## src/rtl/mvu_pe_acc_if.sv

```systemverilog
// Stream bundle for the per-PE accumulator: partial sums in, accumulated results out.
// The slave modport is the accumulator's view; the master modport is the view of
// whatever drives the partial sums and consumes the results.
interface mvu_pe_acc_if #(
    parameter int TDstI = 16,
    parameter int TO    = 24
);
    logic             in_v;
    logic             in_ready;
    logic [TDstI-1:0] in_data;
    logic             out_v;
    logic             out_ready;
    logic [TO-1:0]    out_data;
    logic             out_last;

    modport master (
        output in_v, in_data, out_ready,
        input  in_ready, out_v, out_data, out_last
    );

    modport slave (
        input  in_v, in_data, out_ready,
        output in_ready, out_v, out_data, out_last
    );
endinterface

```

## src/rtl/mvu_pe_acc.sv

```systemverilog
// Per-PE accumulator sitting after the popcount/adder tree. It folds SF consecutive
// partial sums into one neuron result, holds that result in a valid/ready output
// register, and flags the last result of every NF-result neuron-fold group.
module mvu_pe_acc #(
    parameter int TDstI     = 16,
    parameter int TO        = 24,
    parameter int SF        = 4,
    parameter int NF        = 2,
    parameter int IN_SIGNED = 0
) (
    input  logic         clk,
    input  logic         rst_n,
    mvu_pe_acc_if.slave  bus
);
    localparam int SFW = $clog2((SF > 2) ? SF : 2);
    localparam int NFW = $clog2((NF > 2) ? NF : 2);
    localparam logic [SFW-1:0] SF_LAST = SFW'(SF - 1);
    localparam logic [NFW-1:0] NF_LAST = NFW'(NF - 1);

    logic [SFW-1:0] sf_cnt;
    logic [NFW-1:0] nf_cnt;
    logic [TO-1:0]  acc;
    logic [TO-1:0]  ext_in;
    logic [TO-1:0]  out_data_q;
    logic           out_v_q;
    logic           out_last_q;
    logic           last_beat;
    logic           accept;
    logic           in_ready_c;

    // Widen the partial sum to accumulator width: signed trees sign-extend, popcounts zero-extend.
    always_comb begin
        if (IN_SIGNED != 0) begin
            ext_in = TO'($signed(bus.in_data));
        end else begin
            ext_in = TO'(bus.in_data);
        end
    end

    // Only the closing beat of a fold can stall, and only while an undrained result blocks the output register.
    always_comb begin
        last_beat  = (sf_cnt == SF_LAST);
        in_ready_c = !last_beat || !out_v_q || bus.out_ready;
        accept     = bus.in_v && in_ready_c;
    end

    // Fold accumulation, result load with group tagging, and output drain; reset wins over everything.
    always_ff @(posedge clk) begin
        if (!rst_n) begin
            sf_cnt     <= '0;
            nf_cnt     <= '0;
            acc        <= '0;
            out_v_q    <= 1'b0;
            out_data_q <= '0;
            out_last_q <= 1'b0;
        end else begin
            if (out_v_q && bus.out_ready) begin
                out_v_q <= 1'b0;
            end
            if (accept) begin
                if (last_beat) begin
                    out_data_q <= (SF == 1) ? ext_in : acc + ext_in;
                    out_v_q    <= 1'b1;
                    sf_cnt     <= '0;
                    out_last_q <= (nf_cnt == NF_LAST);
                    nf_cnt     <= (nf_cnt == NF_LAST) ? '0 : nf_cnt + NFW'(1);
                end else begin
                    acc    <= (sf_cnt == '0) ? ext_in : acc + ext_in;
                    sf_cnt <= sf_cnt + SFW'(1);
                end
            end
        end
    end

    assign bus.in_ready = in_ready_c;
    assign bus.out_v    = out_v_q;
    assign bus.out_data = out_data_q;
    assign bus.out_last = out_last_q;
endmodule

```

## src/flat_wrapper.sv

```systemverilog
// flat-port wrapper written by rule: the top's interface ports become plain ports
module mvu_pe_acc_flat 
#(
    parameter int TDstI     = 16,
    parameter int TO        = 24,
    parameter int SF        = 4,
    parameter int NF        = 2,
    parameter int IN_SIGNED = 0
)
  (clk, rst_n, bus_in_v, bus_in_data, bus_out_ready, bus_in_ready, bus_out_v, bus_out_data, bus_out_last);
  mvu_pe_acc_if #(.TDstI(TDstI), .TO(TO)) bus_i ();
  input  logic clk;
  input  logic rst_n;
  input wire logic [$bits(bus_i.in_v)-1:0] bus_in_v;
  input wire logic [$bits(bus_i.in_data)-1:0] bus_in_data;
  input wire logic [$bits(bus_i.out_ready)-1:0] bus_out_ready;
  output wire logic [$bits(bus_i.in_ready)-1:0] bus_in_ready;
  output wire logic [$bits(bus_i.out_v)-1:0] bus_out_v;
  output wire logic [$bits(bus_i.out_data)-1:0] bus_out_data;
  output wire logic [$bits(bus_i.out_last)-1:0] bus_out_last;
  assign bus_i.in_v = bus_in_v;
  assign bus_i.in_data = bus_in_data;
  assign bus_i.out_ready = bus_out_ready;
  assign bus_in_ready = bus_i.in_ready;
  assign bus_out_v = bus_i.out_v;
  assign bus_out_data = bus_i.out_data;
  assign bus_out_last = bus_i.out_last;
  mvu_pe_acc #(.TDstI(TDstI), .TO(TO), .SF(SF), .NF(NF), .IN_SIGNED(IN_SIGNED)) u_core (.clk(clk), .rst_n(rst_n), .bus(bus_i));
endmodule
```

## config.mk

```make
export PLATFORM = ihp-sg13g2
export DESIGN_NAME = mvu_pe_acc_flat
export DESIGN_NICKNAME = d
export VERILOG_FILES = /design/src/rtl/mvu_pe_acc_if.sv /design/src/rtl/mvu_pe_acc.sv /design/src/flat_wrapper.sv
export SDC_FILE = /design/constraint.sdc
export NUM_CORES = 1
export LEC_CHECK = 0
export BUFFER_PORTS_ARGS = -buffer_cell sg13g2_buf_2
export CORE_MARGIN = 24
export CORE_UTILIZATION = 40
export DETAILED_ROUTE_END_ITERATION = 16
export GPL_TIMING_DRIVEN = 0
export MAX_ROUTING_LAYER = Metal4
export PLACE_DENSITY = 0.62
export SETUP_SLACK_MARGIN = 0.15
export SYNTH_ARGS = -nofsm -noshare
export SYNTH_HDL_FRONTEND = slang
export SYNTH_SLANG_ARGS = --single-unit
```

## constraint.sdc

```tcl
create_clock -name clk -period 2.1 [get_ports clk]
set_input_delay 0 -clock clk [delete_from_list [all_inputs] [get_ports clk]]
set_output_delay 0 -clock clk [all_outputs]
set_load 0.01 [all_outputs]
```

After elaboration in Yosys (flattened, before gate mapping)

Index checks and enable logic that the tools add are counted.

$add $sub $neg: 3
Equality and inequality tests: 1
Muxes and demuxes: 6
Bitwise logic cells: 1
Reductions and logical operators: 9

Operator list:

| cell                  | number |
|---|---|
| $add A24 B16 Y24      | 1 |
| $mux W24              | 1 |
| $mux W1               | 4 |
| $reduce_and A2 Y1     | 2 |
| $add A2 B1 Y2 const B | 1 |
| $eq A2 B2 Y1 const B  | 1 |
| $logic_and A1 B1 Y1   | 2 |
| $logic_not A1 Y1      | 2 |
| $logic_not A2 Y1      | 1 |
| $logic_or A1 B1 Y1    | 2 |
| $mux W2               | 1 |
| $add A1 B1 Y1 const B | 1 |
| $not A1 Y1            | 1 |

Flip-flop bits (word level): 53
Input bits: 20
Output and inout bits: 27
Word-level logic and storage cells: 26

Depth between registers and ports, before layout

Gate-level depths: netlist of the first run.

Word-level depth: 6
Mapped depth: 15
Gate-level depth less buffers: 10

Worst setup path after synthesis of the first run

No wires, ideal clock.

Path kind: reg-to-reg
From: register u_core.acc[0]
To: register u_core.out_data_q[21], in the netlist u_core.bus.out_data[21]
Setup time: 118 ps
Arrival time: 1751 ps
Required time: 1982 ps
Path slack: 231 ps
Cell stages (with the launch flop): 15
Buffers on the path: 4
Period minus slack after synthesis: 1869 ps
Cells stage by stage: dfrbpq_1 > buf_8 > a22oi_1 > o21ai_1 > nand3b_1 > a21o_1 > buf_4 > a21o_1 > a21o_1 > a221oi_1 > buf_4 > a21o_2 > buf_8 > nand4_1 > and4_1

Cells in the longest elaborated chain, start to end: 1

Ends and longest elaborated chain:

| what                   | RTL line         | source |
|---|---|---|
| from (decl)            | mvu_pe_acc.sv:22 | `logic [TO-1:0] acc;` |
| from (signal assigned) | mvu_pe_acc.sv:68 | `acc <= (sf_cnt == '0) ? ext_in : acc + ext_in;` |
| $add A24 B16 Y24       | mvu_pe_acc.sv:62 | `out_data_q <= (SF == 1) ? ext_in : acc + ext_in;` |
| to (signal assigned)   | mvu_pe_acc.sv:62 |  |
| to (decl)              | mvu_pe_acc.sv:24 | `logic [TO-1:0] out_data_q;` |

No other way between the ends.
A chain may end at the register's enable or synchronous reset.

Final worst setup path of the first run

From: register u_core.acc[0]
To: register u_core.out_data_q[23], in the netlist u_core.bus.out_data[23]

The elaborated chain is that of the path after synthesis.

==> results.md, run 1 <==
- Status: finished, final reports clean
- Share of the yosys chip area belonging to registers: 34.86%
- Layout Utilization: 49.71%
- Post-Route Skew: around 0.016 ns
- Crit Path Category: flop to flop
- DP Cell Count: 679
- CTS sink count: 53
- Final Net Count: between 700 and 800
- Final non-filler cell total: around 730
- CP required: approximately 2.2 ns
- CTS Buf Count: 9
- Min Tclk post-route: around 2 ns
- CTS tree: built
- Drt via density: approximately 6.0
- Fmax: 507.5 MHz
- Share of layout cells above drive strength 1: 11.08%
- Clock root cell: buf_4
- Worst skew pair latency: 0.25 ns
- Syn_area_per_cell: approximately 13 sq um
- Area grow syn2layout: 20.37%
- CP startpoint kind: flop
- Initial antenna violation count: 0
- Max-cap violations: 0
- Pleak: 596.2 nW
- Design Area, Final: 8965 sq um
- Sw Pwr: approximately 550 uW
- Power Internal: approximately 1.8 mW
- Worst slew pin tran: 0.3184 ns
- TAP cells: 0
- Dpl hpwl: 13300 um
- # IOs: 47
- Pwr dens: 260.7 nW/um^2
- Commonest non-fill, non-tap cell in the layout: buf_1
- Reg2reg path depth: 16
- Number of global-route vias before repair: 4301
- CP Max Fanout: 8
- Fin. Hold Viols: 0
- GRT overflow: 0
- CP arrival: ~2.1 ns
- Core area: 18040 sq um
- Flop-to-flop setup slack: 0.13 ns
- H-tree Lvls: 3
- Hold Crit Class: primary input to flop
- Yosys cell types: 32
- Final slew viol count: 0
- Seq cells post-synth: 53
- Cell row count: 35
- # diodes: 0
- Slew HR: between 80 and 90%
- Gate Count Post-Synth: around 560
- Synthesized cell area: ~7400 sq um
- Tcrit/Tclk final: 93.83%
- Setup TNS: 0 ns
- Iteration-0 DRC count of the detailed router: around 300
- Worst vdd ir: between 3000 and 4000 uV
- Final WL: about 18000 um
- Die Width: 184.5 um
- Placed instance area: 8343 sq um
- Final setup violating endpoints: 0
- RSZ-0062 raised after global routing: true
- Drt drc: 0
- Part of the power in registers: between 60% and 70%
- Placer Congestion: 0.6191
- Pins over their fanout limit: 0
- WHS: 0.05848 ns
- Global-route wire length before repair: ~27000 um
- Die Span Y: 184.5 um
- Antenna Violating Nets Remaining: 0
- Worst-path clk slew: roughly 0.05 ns
- Clock tree buffer depth: 2
- Starting density of the core: 41.30%
- Most frequent cells in the layout: buf_1 (105), nand2_1 (63), o21ai_1 (53), tiehi (53), dfrbpq_1 (52)
- Via count: 4366
- Logic pwr share: 21.8%
- Critical path capture point type: flop
- Drt pass-1 iters: 5
- Clock network fraction of design power: 17.1%
- Port Buffers: 33
- Gr usage total: 9.736%
- Die area: about 34000 sq um
- WHS Path Cells: 4
- Routed len/inst: 24.12 um
- Switching Share: a little under a quarter
- YS warnings: 1
- Largest net degree at the start of global routing: 9
[routing by layer]
metal	global-route usage, %	wire length, um
Metal4	0.2252	849
Metal3	11.59	7979
Metal2	16.85	8803
Metal5	-	0
[state kept, by name, indices dropped and copies added (netlist names)]
name                 flops
u_core.sf_cnt            2
u_core.nf_cnt            1
u_core.acc              24
u_core.bus.out_last      1
u_core.bus.out_v         1
u_core.bus.out_data     24
[critical path, stage by stage (launching register included)]
cell and delay, ns:
dfrbpq_1 0.20, buf_8 0.07, a22oi_1 0.08, o21ai_1 0.13
nand3b_1 0.13, a21o_1 0.15, buf_8 0.08, a21oi_2 0.07
o21ai_1 0.07, buf_2 0.09, a221oi_1 0.16, buf_4 0.14
buf_8 0.08, o21ai_1 0.11, buf_1 0.11, nor4_2 0.13
nor3_1 0.07
[cell usage after synthesis]
master	count	share of area [%]
dfrbpq_1	53	35
nand2_1	66	6.4
a21oi_1	49	6.0
and3_1	5	0.85
xor2_1	13	2.5
o21ai_1	53	6.5
and4_1	5	0.97
tiehi	1	0.097
nor4_1	5	0.73
or3_1	2	0.34
nand4_1	13	1.9
nor2b_1	5	0.61
nor3_1	15	1.8
buf_8	4	1.3
a21o_1	11	1.9
buf_2	2	0.24
buf_1	53	5.2
nand2b_1	8	0.97
nand3b_1	4	0.68
nor2_1	50	4.9
a22oi_1	22	3.2
mux2_1	11	2.7
a21oi_2	2	0.39
buf_4	2	0.39
and2_1	14	1.7
inv_1	25	1.8
or2_1	8	0.97
a21o_2	1	0.19
nand3_1	29	3.5
a221oi_1	7	1.4
or4_1	2	0.39
xnor2_1	24	4.7
[worst paths after layout]
path	start	endpoint
hold reg to reg	u_core.bus.out_data[5]$_SDFFE_PN0P_	u_core.bus.out_data[5]$_SDFFE_PN0P_
setup reg to reg	u_core.acc[0]$_SDFFE_PN0P_	u_core.bus.out_data[23]$_SDFFE_PN0P_
hold / removal	bus_in_data[13]	u_core.acc[13]$_SDFFE_PN0P_
setup / recovery	u_core.acc[0]$_SDFFE_PN0P_	u_core.bus.out_data[23]$_SDFFE_PN0P_
[final cells by class]
class	count	area (sq um)
multi-input cells	424	4262
fillers	1120	9070
flip-flops and latches	53	2598
clock buffers	9	130.6
repair buffers	103	890.9
inverters	25	136.1
tie cells	53	384.7
clock inverters	3	16.33
plain buffers	61	546.1
[cell families after synthesis]
logic type	synth area share, %
XOR/XNOR	7.212
buffers and inverters	8.893
AND/OR/NAND/NOR	26.80
multiplexers	2.680
other	0.09745
AO/OA/AOI/OAI	19.46
flip-flops	34.86
[stage by stage]
step | setup WS (ns) | total power [mW]
floorplan | 0.2309 | 1.784
global placement | 0.02730 | 1.875
detailed placement | -0.1344 | 1.903
CTS | 0.1146 | 2.327
global route | -0.02386 | 2.449
finish | 0.1295 | 2.337
[what timing repair did]
action,4_1_cts,5_1_grt
setup buffers,17,18
endpoints found under the hold margin,5,1
gates resized for setup,9,20
hold buffers,4,1
setup endpoints to repair,20,22
pin swaps,10,36
[power by group through the flow]
stage / Clock (mW) / Combinational (mW) / Sequential (mW)
3_5_place_dp: 0 / 0.458 / 1.45
5_1_grt: 0.458 / 0.565 / 1.43
3_3_place_gp: 0 / 0.430 / 1.45
4_1_cts: 0.425 / 0.478 / 1.42
2_1_floorplan: 0 / 0.340 / 1.44
6_report: 0.400 / 0.511 / 1.43
Power figures use the tool's default switching activity.
==> run 2, diff against run 1 <==
Settings changed: ABC_AREA set to 1, PLACE_DENSITY 0.62 to 0.64.
==> results.md, run 2 <==
- RSZ-0062 raised after global routing: true (unchanged)
- Cell row count: 30 (was 35)
- Most frequent cells in the layout: a21oi_1 (69), nand2_1 (66), tiehi (53), dfrbpq_1 (51), buf_1 (49) (was buf_1 (105), nand2_1 (63), o21ai_1 (53), tiehi (53), dfrbpq_1 (52))
- Placed instance area: 6452 sq um (was 8343 sq um)
- Worst slew pin tran: 0.3632 ns (was 0.3184 ns)
- Status: finished, final reports clean (unchanged)
- Most frequent cell after synthesis: nand2_1 (unchanged)
- Fin. Hold Viols: 0 (unchanged)
- Compound-Gate Fraction of Synth Area: 19.50% (was 19.46%)
- Drt via density: 5.231 (was 5.973)
- Core area: 13280 sq um (was 18040 sq um)
- Final slew viol count: 0 (unchanged)
- Die area: 27410 sq um (was 34020 sq um)
- Port Buffers: 46 (was 33)
- Seq cells post-synth: 53 (unchanged)
- CP required: 2.21 ns (was 2.22 ns)
- Final WL: 11630 um (was 17630 um)
- Clock tree buffer depth: 2 (unchanged)
- CP Max Fanout: 7 (was 8)
- Worst vdd ir: 3671 uV (was 3851 uV)
- Crit path largest cell delay: 0.34 ns (was 0.20 ns)
- Tcrit/Tclk final: 92.66% (was 93.83%)
- Drt pass-1 iters: 4 (was 5)
- Min Tclk post-route: 1.946 ns (was 1.970 ns)
- Pwr dens: 306.4 nW/um^2 (was 260.7 nW/um^2)
- DP Cell Count: 508 (was 679)
- Syn_area_per_cell: 14.10 sq um (was 13.21 sq um)
- Fmax: 513.9 MHz (was 507.5 MHz)
- Final setup violating endpoints: 0 (unchanged)
- Mux share of post-synthesis cell area: 0% (was 2.680%)
- Crit Path Category: primary input to flop (was flop to flop)
- Iteration-0 DRC count of the detailed router: 132 (was 293)
- Gate Count Post-Synth: 392 (was 564)
- Post-synth top area share: 46.98% (was 34.86%)
- CTS tree: built (unchanged)
- Worst skew pair latency: 0.23 ns (was 0.25 ns)
- Synth top cells by count: nand2_1 (77), a21oi_1 (73), dfrbpq_1 (53) (was nand2_1 (66), buf_1 (53), dfrbpq_1 (53), o21ai_1 (53), nor2_1 (50))
- YS warnings: 1 (unchanged)
- XOR/XNOR share of the synthesized area: 4.990% (was 7.212%)
- Max-cap violations: 0 (unchanged)
- Top cell by count, worst path: nand2_2
- Worst path slowest cell: dlygate4sd3_1 (was dfrbpq_1)
- Critical path capture point type: flop (unchanged)
- Largest net degree at the start of global routing: 9 (unchanged)
- Filler cells: 812 (was 1120)
- Starting density of the core: 41.61% (was 41.30%)
- Initial antenna violation count: 0 (unchanged)
- Pins over their fanout limit: 0 (unchanged)
- Dpl hpwl: 9274 um (was 13300 um)
- Largest family of logic cells by synthesized area: simple AND/OR/NAND/NOR gates (unchanged)
- Die Span Y: 165.5 um (was 184.5 um)
- Slew HR: 85.51% (was 87.30%)
- Worst-path clk slew: 0.05 ns (about the same)
- CP arrival: 2.05 ns (was 2.10 ns)
- Setup TNS: 0 ns (unchanged)
- TAP cells: 0 (unchanged)
- CTS Buf Count: 9 (unchanged)
- Pleak: 417.5 nW (was 596.2 nW)
- Number of global-route vias before repair: 2925 (was 4301)
- Synth area leaders: dfrbpq_1 (47%), a21oi_1 (12%), nand2_1 (10%), o21ai_1 (7.1%), xor2_1 (3.4%) (was dfrbpq_1 (35%), o21ai_1 (6.5%), nand2_1 (6.4%), a21oi_1 (6.0%), buf_1 (5.2%))
- Final Net Count: 569 (was 750)
- Area grow syn2layout: 26.36% (was 20.37%)
- Antenna Violating Nets Remaining: 0 (unchanged)
- GRT overflow: 0 (unchanged)
- Share of the yosys chip area belonging to registers: 46.98% (was 34.86%)
- CP startpoint kind: primary input (was flop)
- CTS sink count: 53 (unchanged)
- Gr usage total: 8.006% (was 9.736%)
- WHS: 0.01259 ns (was 0.05848 ns)
- Synthesized cell area: 5527 sq um (was 7448 sq um)
- Setup WS pre-CTS: 0.02367 ns (was -0.1344 ns)
- Design Area, Final: 6984 sq um (was 8965 sq um)
- Post-synth top area cell: dfrbpq_1 (unchanged)
- Yosys cell types: 23 (was 32)
- Commonest non-fill, non-tap cell in the layout: a21oi_1 (was buf_1)
- Via count: 2877 (was 4366)
- Main synth FF type: dfrbpq_1 (unchanged)
- # IOs: 47 (unchanged)
- H-tree Lvls: 3 (unchanged)
- Drt drc: 0 (unchanged)
- Die Width: 165.5 um (was 184.5 um)
- Clock root cell: buf_4 (unchanged)
- Hold Crit Class: primary input to flop (unchanged)
- Routed len/inst: 21.15 um (was 24.12 um)
- Final worst setup slack: 0.1541 ns (was 0.1295 ns)
- # diodes: 0 (unchanged)
- Post-synthesis simple-gate area fraction: 22.62% (was 26.80%)
- Placer Congestion: 0.5693 (was 0.6191)
- Global-route wire length before repair: 17950 um (was 27470 um)
- Final non-filler cell total: 550 (was 731)
- Share of layout cells above drive strength 1: 17.45% (was 11.08%)
- Post-Route Skew: 0.004437 ns (was 0.01606 ns)
[run 2: final timing paths]
path | slack [ns] | start | cells past startpoint | to
setup / recovery | 0.15 | bus_in_data[0] | 25 | u_core.acc[23]$_SDFFE_PN0P_
hold / removal | 0.01 | bus_in_data[4] | 3 | u_core.acc[4]$_SDFFE_PN0P_
setup reg to reg | 0.16 | u_core.acc[0]$_SDFFE_PN0P_ | 23 | u_core.acc[23]$_SDFFE_PN0P_
hold reg to reg | 0.30 | u_core.bus.out_data[1]$_SDFFE_PN0P_ | 2 | u_core.bus.out_data[1]$_SDFFE_PN0P_
[run 2: power breakdown]
| part | switching, mW | total, mW | internal (mW) |
|---|---|---|---|
| combinational | 0.192 | 0.323 | 0.130 |
| clock | 0.224 | 0.387 | 0.163 |
| sequential | 0.0180 | 1.43 | 1.41 |
[run 2: metrics by stage]
stage / total power [mW] / utilization, %
floorplan: 1.649 / -
global placement: 1.723 / 47.60
detailed placement: 1.740 / 48.58
CTS: 2.140 / 51.39
global route: 2.239 / 52.58
finish: 2.140 / 52.58
[run 2: per-layer routing]
layer   up-vias  track usage [%]  part of all wire [%]  wire (um)
Metal5        -                -                     0          0
Metal4        0          0.03362                   1.5        174
Metal3       39            9.263                    43       4970
Metal2     1252            14.36                    56       6489
Metal1     1586                -                     -          -
[run 2: logic make-up after synthesis]
kind of cell    Yosys count
other cells               1
flops                    53
xor+xnor                 19
compound gates          118
simple gates            154
buf+inv                  47
[run 2: timing repair]
| item | in CTS | in global routing |
|---|---|---|
| endpoints found under the hold margin | 9 | 1 |
| hold buffers | 11 | 1 |
| setup buffers | 6 | 13 |
| gates resized for setup | 2 | 16 |
| pin swaps | 2 | 10 |
| setup endpoints to repair | 11 | 19 |
[run 2: critical path: cells and delay by family]
| family | cells | cell delay (ns) |
|---|---|---|
| and+or+nand+nor | 20 | 1.29 |
| buffers and inverters | 3 | 0.55 |
| AOI/OAI and AO/OA | 2 | 0.21 |
[run 2: cell type report]
cell class	count	area, sq um	share of cell area, %
clock buffer	9	130.6	1.871
clock inverter	3	16.33	0.2338
sequential	53	2600	37.23
buffer	15	141.5	2.026
inverter	32	177.8	2.546
timing repair buffer	94	867.3	12.42
multi-input combinational	291	2665	38.17
tie	53	384.7	5.508
==> run 3, diff against run 2 <==
Settings changed: PLACE_DENSITY 0.64 to 0.71.
==> results.md, run 3 (same netlist as run 2, synthesis figures left out) <==
- Pwr dens: 304.7 nW/um^2 (was 306.4 nW/um^2)
- Switching Share: 20.60% (was 20.27%)
- TAP cells: 0 (unchanged)
- CP required: 2.21 ns (about the same)
- Via count: 3013 (was 2877)
- Part of the power in registers: 66.4% (was 66.9%)
- Post-Route Skew: 0.004538 ns (was 0.004437 ns)
- GRT overflow: 0 (unchanged)
- Setup TNS: 0 ns (unchanged)
- Iteration-0 DRC count of the detailed router: 199 (was 132)
- CP startpoint kind: flop (was primary input)
- Port Buffers: 46 (unchanged)
- Register area: 2600 sq um (unchanged)
- Tcrit/Tclk final: 91.33% (was 92.66%)
- Final setup violating endpoints: 0 (unchanged)
- Fin. Hold Viols: 0 (unchanged)
- Sw Pwr: 444.0 uW (was 433.7 uW)
- Initial antenna violation count: 0 (unchanged)
- # diodes: 0 (unchanged)
- Setup WS pre-CTS: -0.01117 ns (was 0.02367 ns)
- Die area: 27410 sq um (unchanged)
- Die Width: 165.5 um (unchanged)
- Design Area, Final: 7073 sq um (was 6984 sq um)
- H-tree Lvls: 3 (unchanged)
- # IOs: 47 (unchanged)
- Final worst setup slack: 0.1820 ns (was 0.1541 ns)
- Critical path capture point type: flop (unchanged)
- WL Metal3: 4919 um (was 4970 um)
- CTS sink count: 53 (unchanged)
- CTS Buf Count: 9 (unchanged)
- Fmax: 521.4 MHz (was 513.9 MHz)
- Slew HR: 85.46% (was 85.51%)
- Worst vdd ir: 5279 uV (was 3671 uV)
- Status: finished, final reports clean (unchanged)
- CP arrival: 2.03 ns (was 2.05 ns)
- Hold Crit Class: primary input to flop (unchanged)
- Cell row count: 30 (unchanged)
- Drt pass-1 iters: 4 (unchanged)
- Gr usage total: 8.303% (was 8.006%)
- CP Max Fanout: 5 (was 7)
- Multi-input logic area: 2642 sq um (was 2665 sq um)
- Antenna Violating Nets Remaining: 0 (unchanged)
- Final WL: 12020 um (was 11630 um)
- Share of layout cells above drive strength 1: 16.37% (was 17.45%)
- Number of global-route vias before repair: 3003 (was 2925)
- Drt drc: 0 (unchanged)
- Dpl hpwl: 9125 um (was 9274 um)
- Max-cap violations: 0 (unchanged)
- Final slew viol count: 0 (unchanged)
- WHS: 0.01183 ns (was 0.01259 ns)
- Pins over their fanout limit: 0 (unchanged)
- Largest net degree at the start of global routing: 9 (unchanged)
- Crit Path Category: flop to flop (was primary input to flop)
- Placer Congestion: 0.5691 (was 0.5693)
- Worst slew pin tran: 0.3647 ns (was 0.3632 ns)
- RSZ-0062 raised after global routing: true (unchanged)
- Commonest non-fill, non-tap cell in the layout: a21oi_1 (unchanged)
- CTS tree: built (unchanged)
- Drt via density: 5.361 (was 5.231)
- Die Span Y: 165.5 um (unchanged)
- Worst-path clk slew: 0.05 ns (about the same)
- Starting density of the core: 41.61% (unchanged)
- Pleak: 419.0 nW (was 417.5 nW)
- Logic pwr share: 15.4% (was 15.1%)
- Global-route wire length before repair: 18370 um (was 17950 um)
- Filler cells: 781 (was 812)
- Metal4 WL post-DR: 674 um (was 174 um)
- Clock tree buffer depth: 2 (unchanged)
- Metal2 WL: 6428 um (was 6489 um)
- Placed instance area: 6452 sq um (unchanged)
- Worst skew pair latency: 0.24 ns (was 0.23 ns)
- Most frequent cells in the layout: a21oi_1 (72), nand2_1 (70), buf_1 (59), tiehi (53), dfrbpq_1 (51) (was a21oi_1 (69), nand2_1 (66), tiehi (53), dfrbpq_1 (51), buf_1 (49))
- Clock root cell: buf_4 (unchanged)
- Area grow syn2layout: 27.97% (was 26.36%)
- Final Net Count: 581 (was 569)
- Min Tclk post-route: 1.918 ns (was 1.946 ns)
- Power Internal: 1.711 mW (was 1.706 mW)
- Clock network fraction of design power: 18.2% (was 18.1%)
- Total power: 2.155 mW (was 2.140 mW)
- Uppermost layer routed: Metal4 (unchanged)
- Core area: 13280 sq um (unchanged)
- Routed len/inst: 21.39 um (was 21.15 um)
run 3: cell count changes in the layout (fill, tap and decap cells not counted), sizes merged:
cell | previous run | this run
dlygate4sd3 | 11 | 12
buf | 107 | 118
run 3: repair_timing:
action / in CTS / in global routing
setup buffers: 17 / 13
endpoints found under the hold margin: 10 / 2
hold buffers: 10 / 2
resized for setup: 4 / 10
pin swaps: 5 / 9
setup endpoints to repair: 12 / 20
run 3: final cells by class:
| class | instances | area share [%] |
|---|---|---|
| Sequential cell | 53 | 36.76 |
| Timing Repair Buffer | 106 | 13.85 |
| Inverter | 32 | 2.514 |
| Multi-Input combinational cell | 291 | 37.35 |
| Clock inverter | 3 | 0.2309 |
| Clock buffer | 9 | 1.847 |
| Tie cell | 53 | 5.439 |
| Buffer | 15 | 2.001 |
run 3: routing by layer:
metal | vias up | global-route usage, %
Metal1 | 1614 | -
Metal2 | 1303 | 15.47
Metal3 | 96 | 8.976
Metal4 | 0 | 0.2690
Metal5 | - | -
run 3: critical path, cell delays in order (launching register included):
cell      delay [ns]
dfrbpq_2        0.20
nand2_2         0.05
o21ai_1         0.14
nand2_1         0.10
nand2_2         0.05
nand2_2         0.05
nand3_1         0.05
nand3_1         0.10
nand2_2         0.06
nand2_2         0.05
nand2_2         0.04
nand2_2         0.05
nand2_2         0.04
nand2_2         0.05
nand2_2         0.04
nand2_2         0.06
nand2_2         0.04
nand3_1         0.11
nor2b_2         0.15
buf_8           0.12
nand2_2         0.04
nand2b_1        0.06
nand3_1         0.07
a21oi_1         0.08
run 3: path summary, 6_finish.rpt:
path	from	end	slack (ns)	cells past startpoint
setup reg to reg	u_core.acc[0]$_SDFFE_PN0P_	u_core.acc[23]$_SDFFE_PN0P_	0.18	23
hold / removal	bus_in_data[8]	u_core.acc[8]$_SDFFE_PN0P_	0.01	3
hold reg to reg	u_core.bus.out_data[1]$_SDFFE_PN0P_	u_core.bus.out_data[1]$_SDFFE_PN0P_	0.29	2
setup / recovery	u_core.acc[0]$_SDFFE_PN0P_	u_core.acc[23]$_SDFFE_PN0P_	0.18	23
run 3: through the flow:
stage	util (%)	instances
2_1_floorplan	-	444
3_3_place_gp	47.60	490
3_5_place_dp	48.58	508
4_1_cts	51.94	547
5_1_grt	53.25	562
6_report	53.25	562
run 3: power groups by stage:
stage / registers (mW) / clock network [mW] / logic [mW]
4_1_cts: 1.43 / 0.405 / 0.310
6_report: 1.43 / 0.393 / 0.332
2_1_floorplan: 1.45 / 0 / 0.202
3_3_place_gp: 1.45 / 0 / 0.273
3_5_place_dp: 1.45 / 0 / 0.288
5_1_grt: 1.43 / 0.443 / 0.370
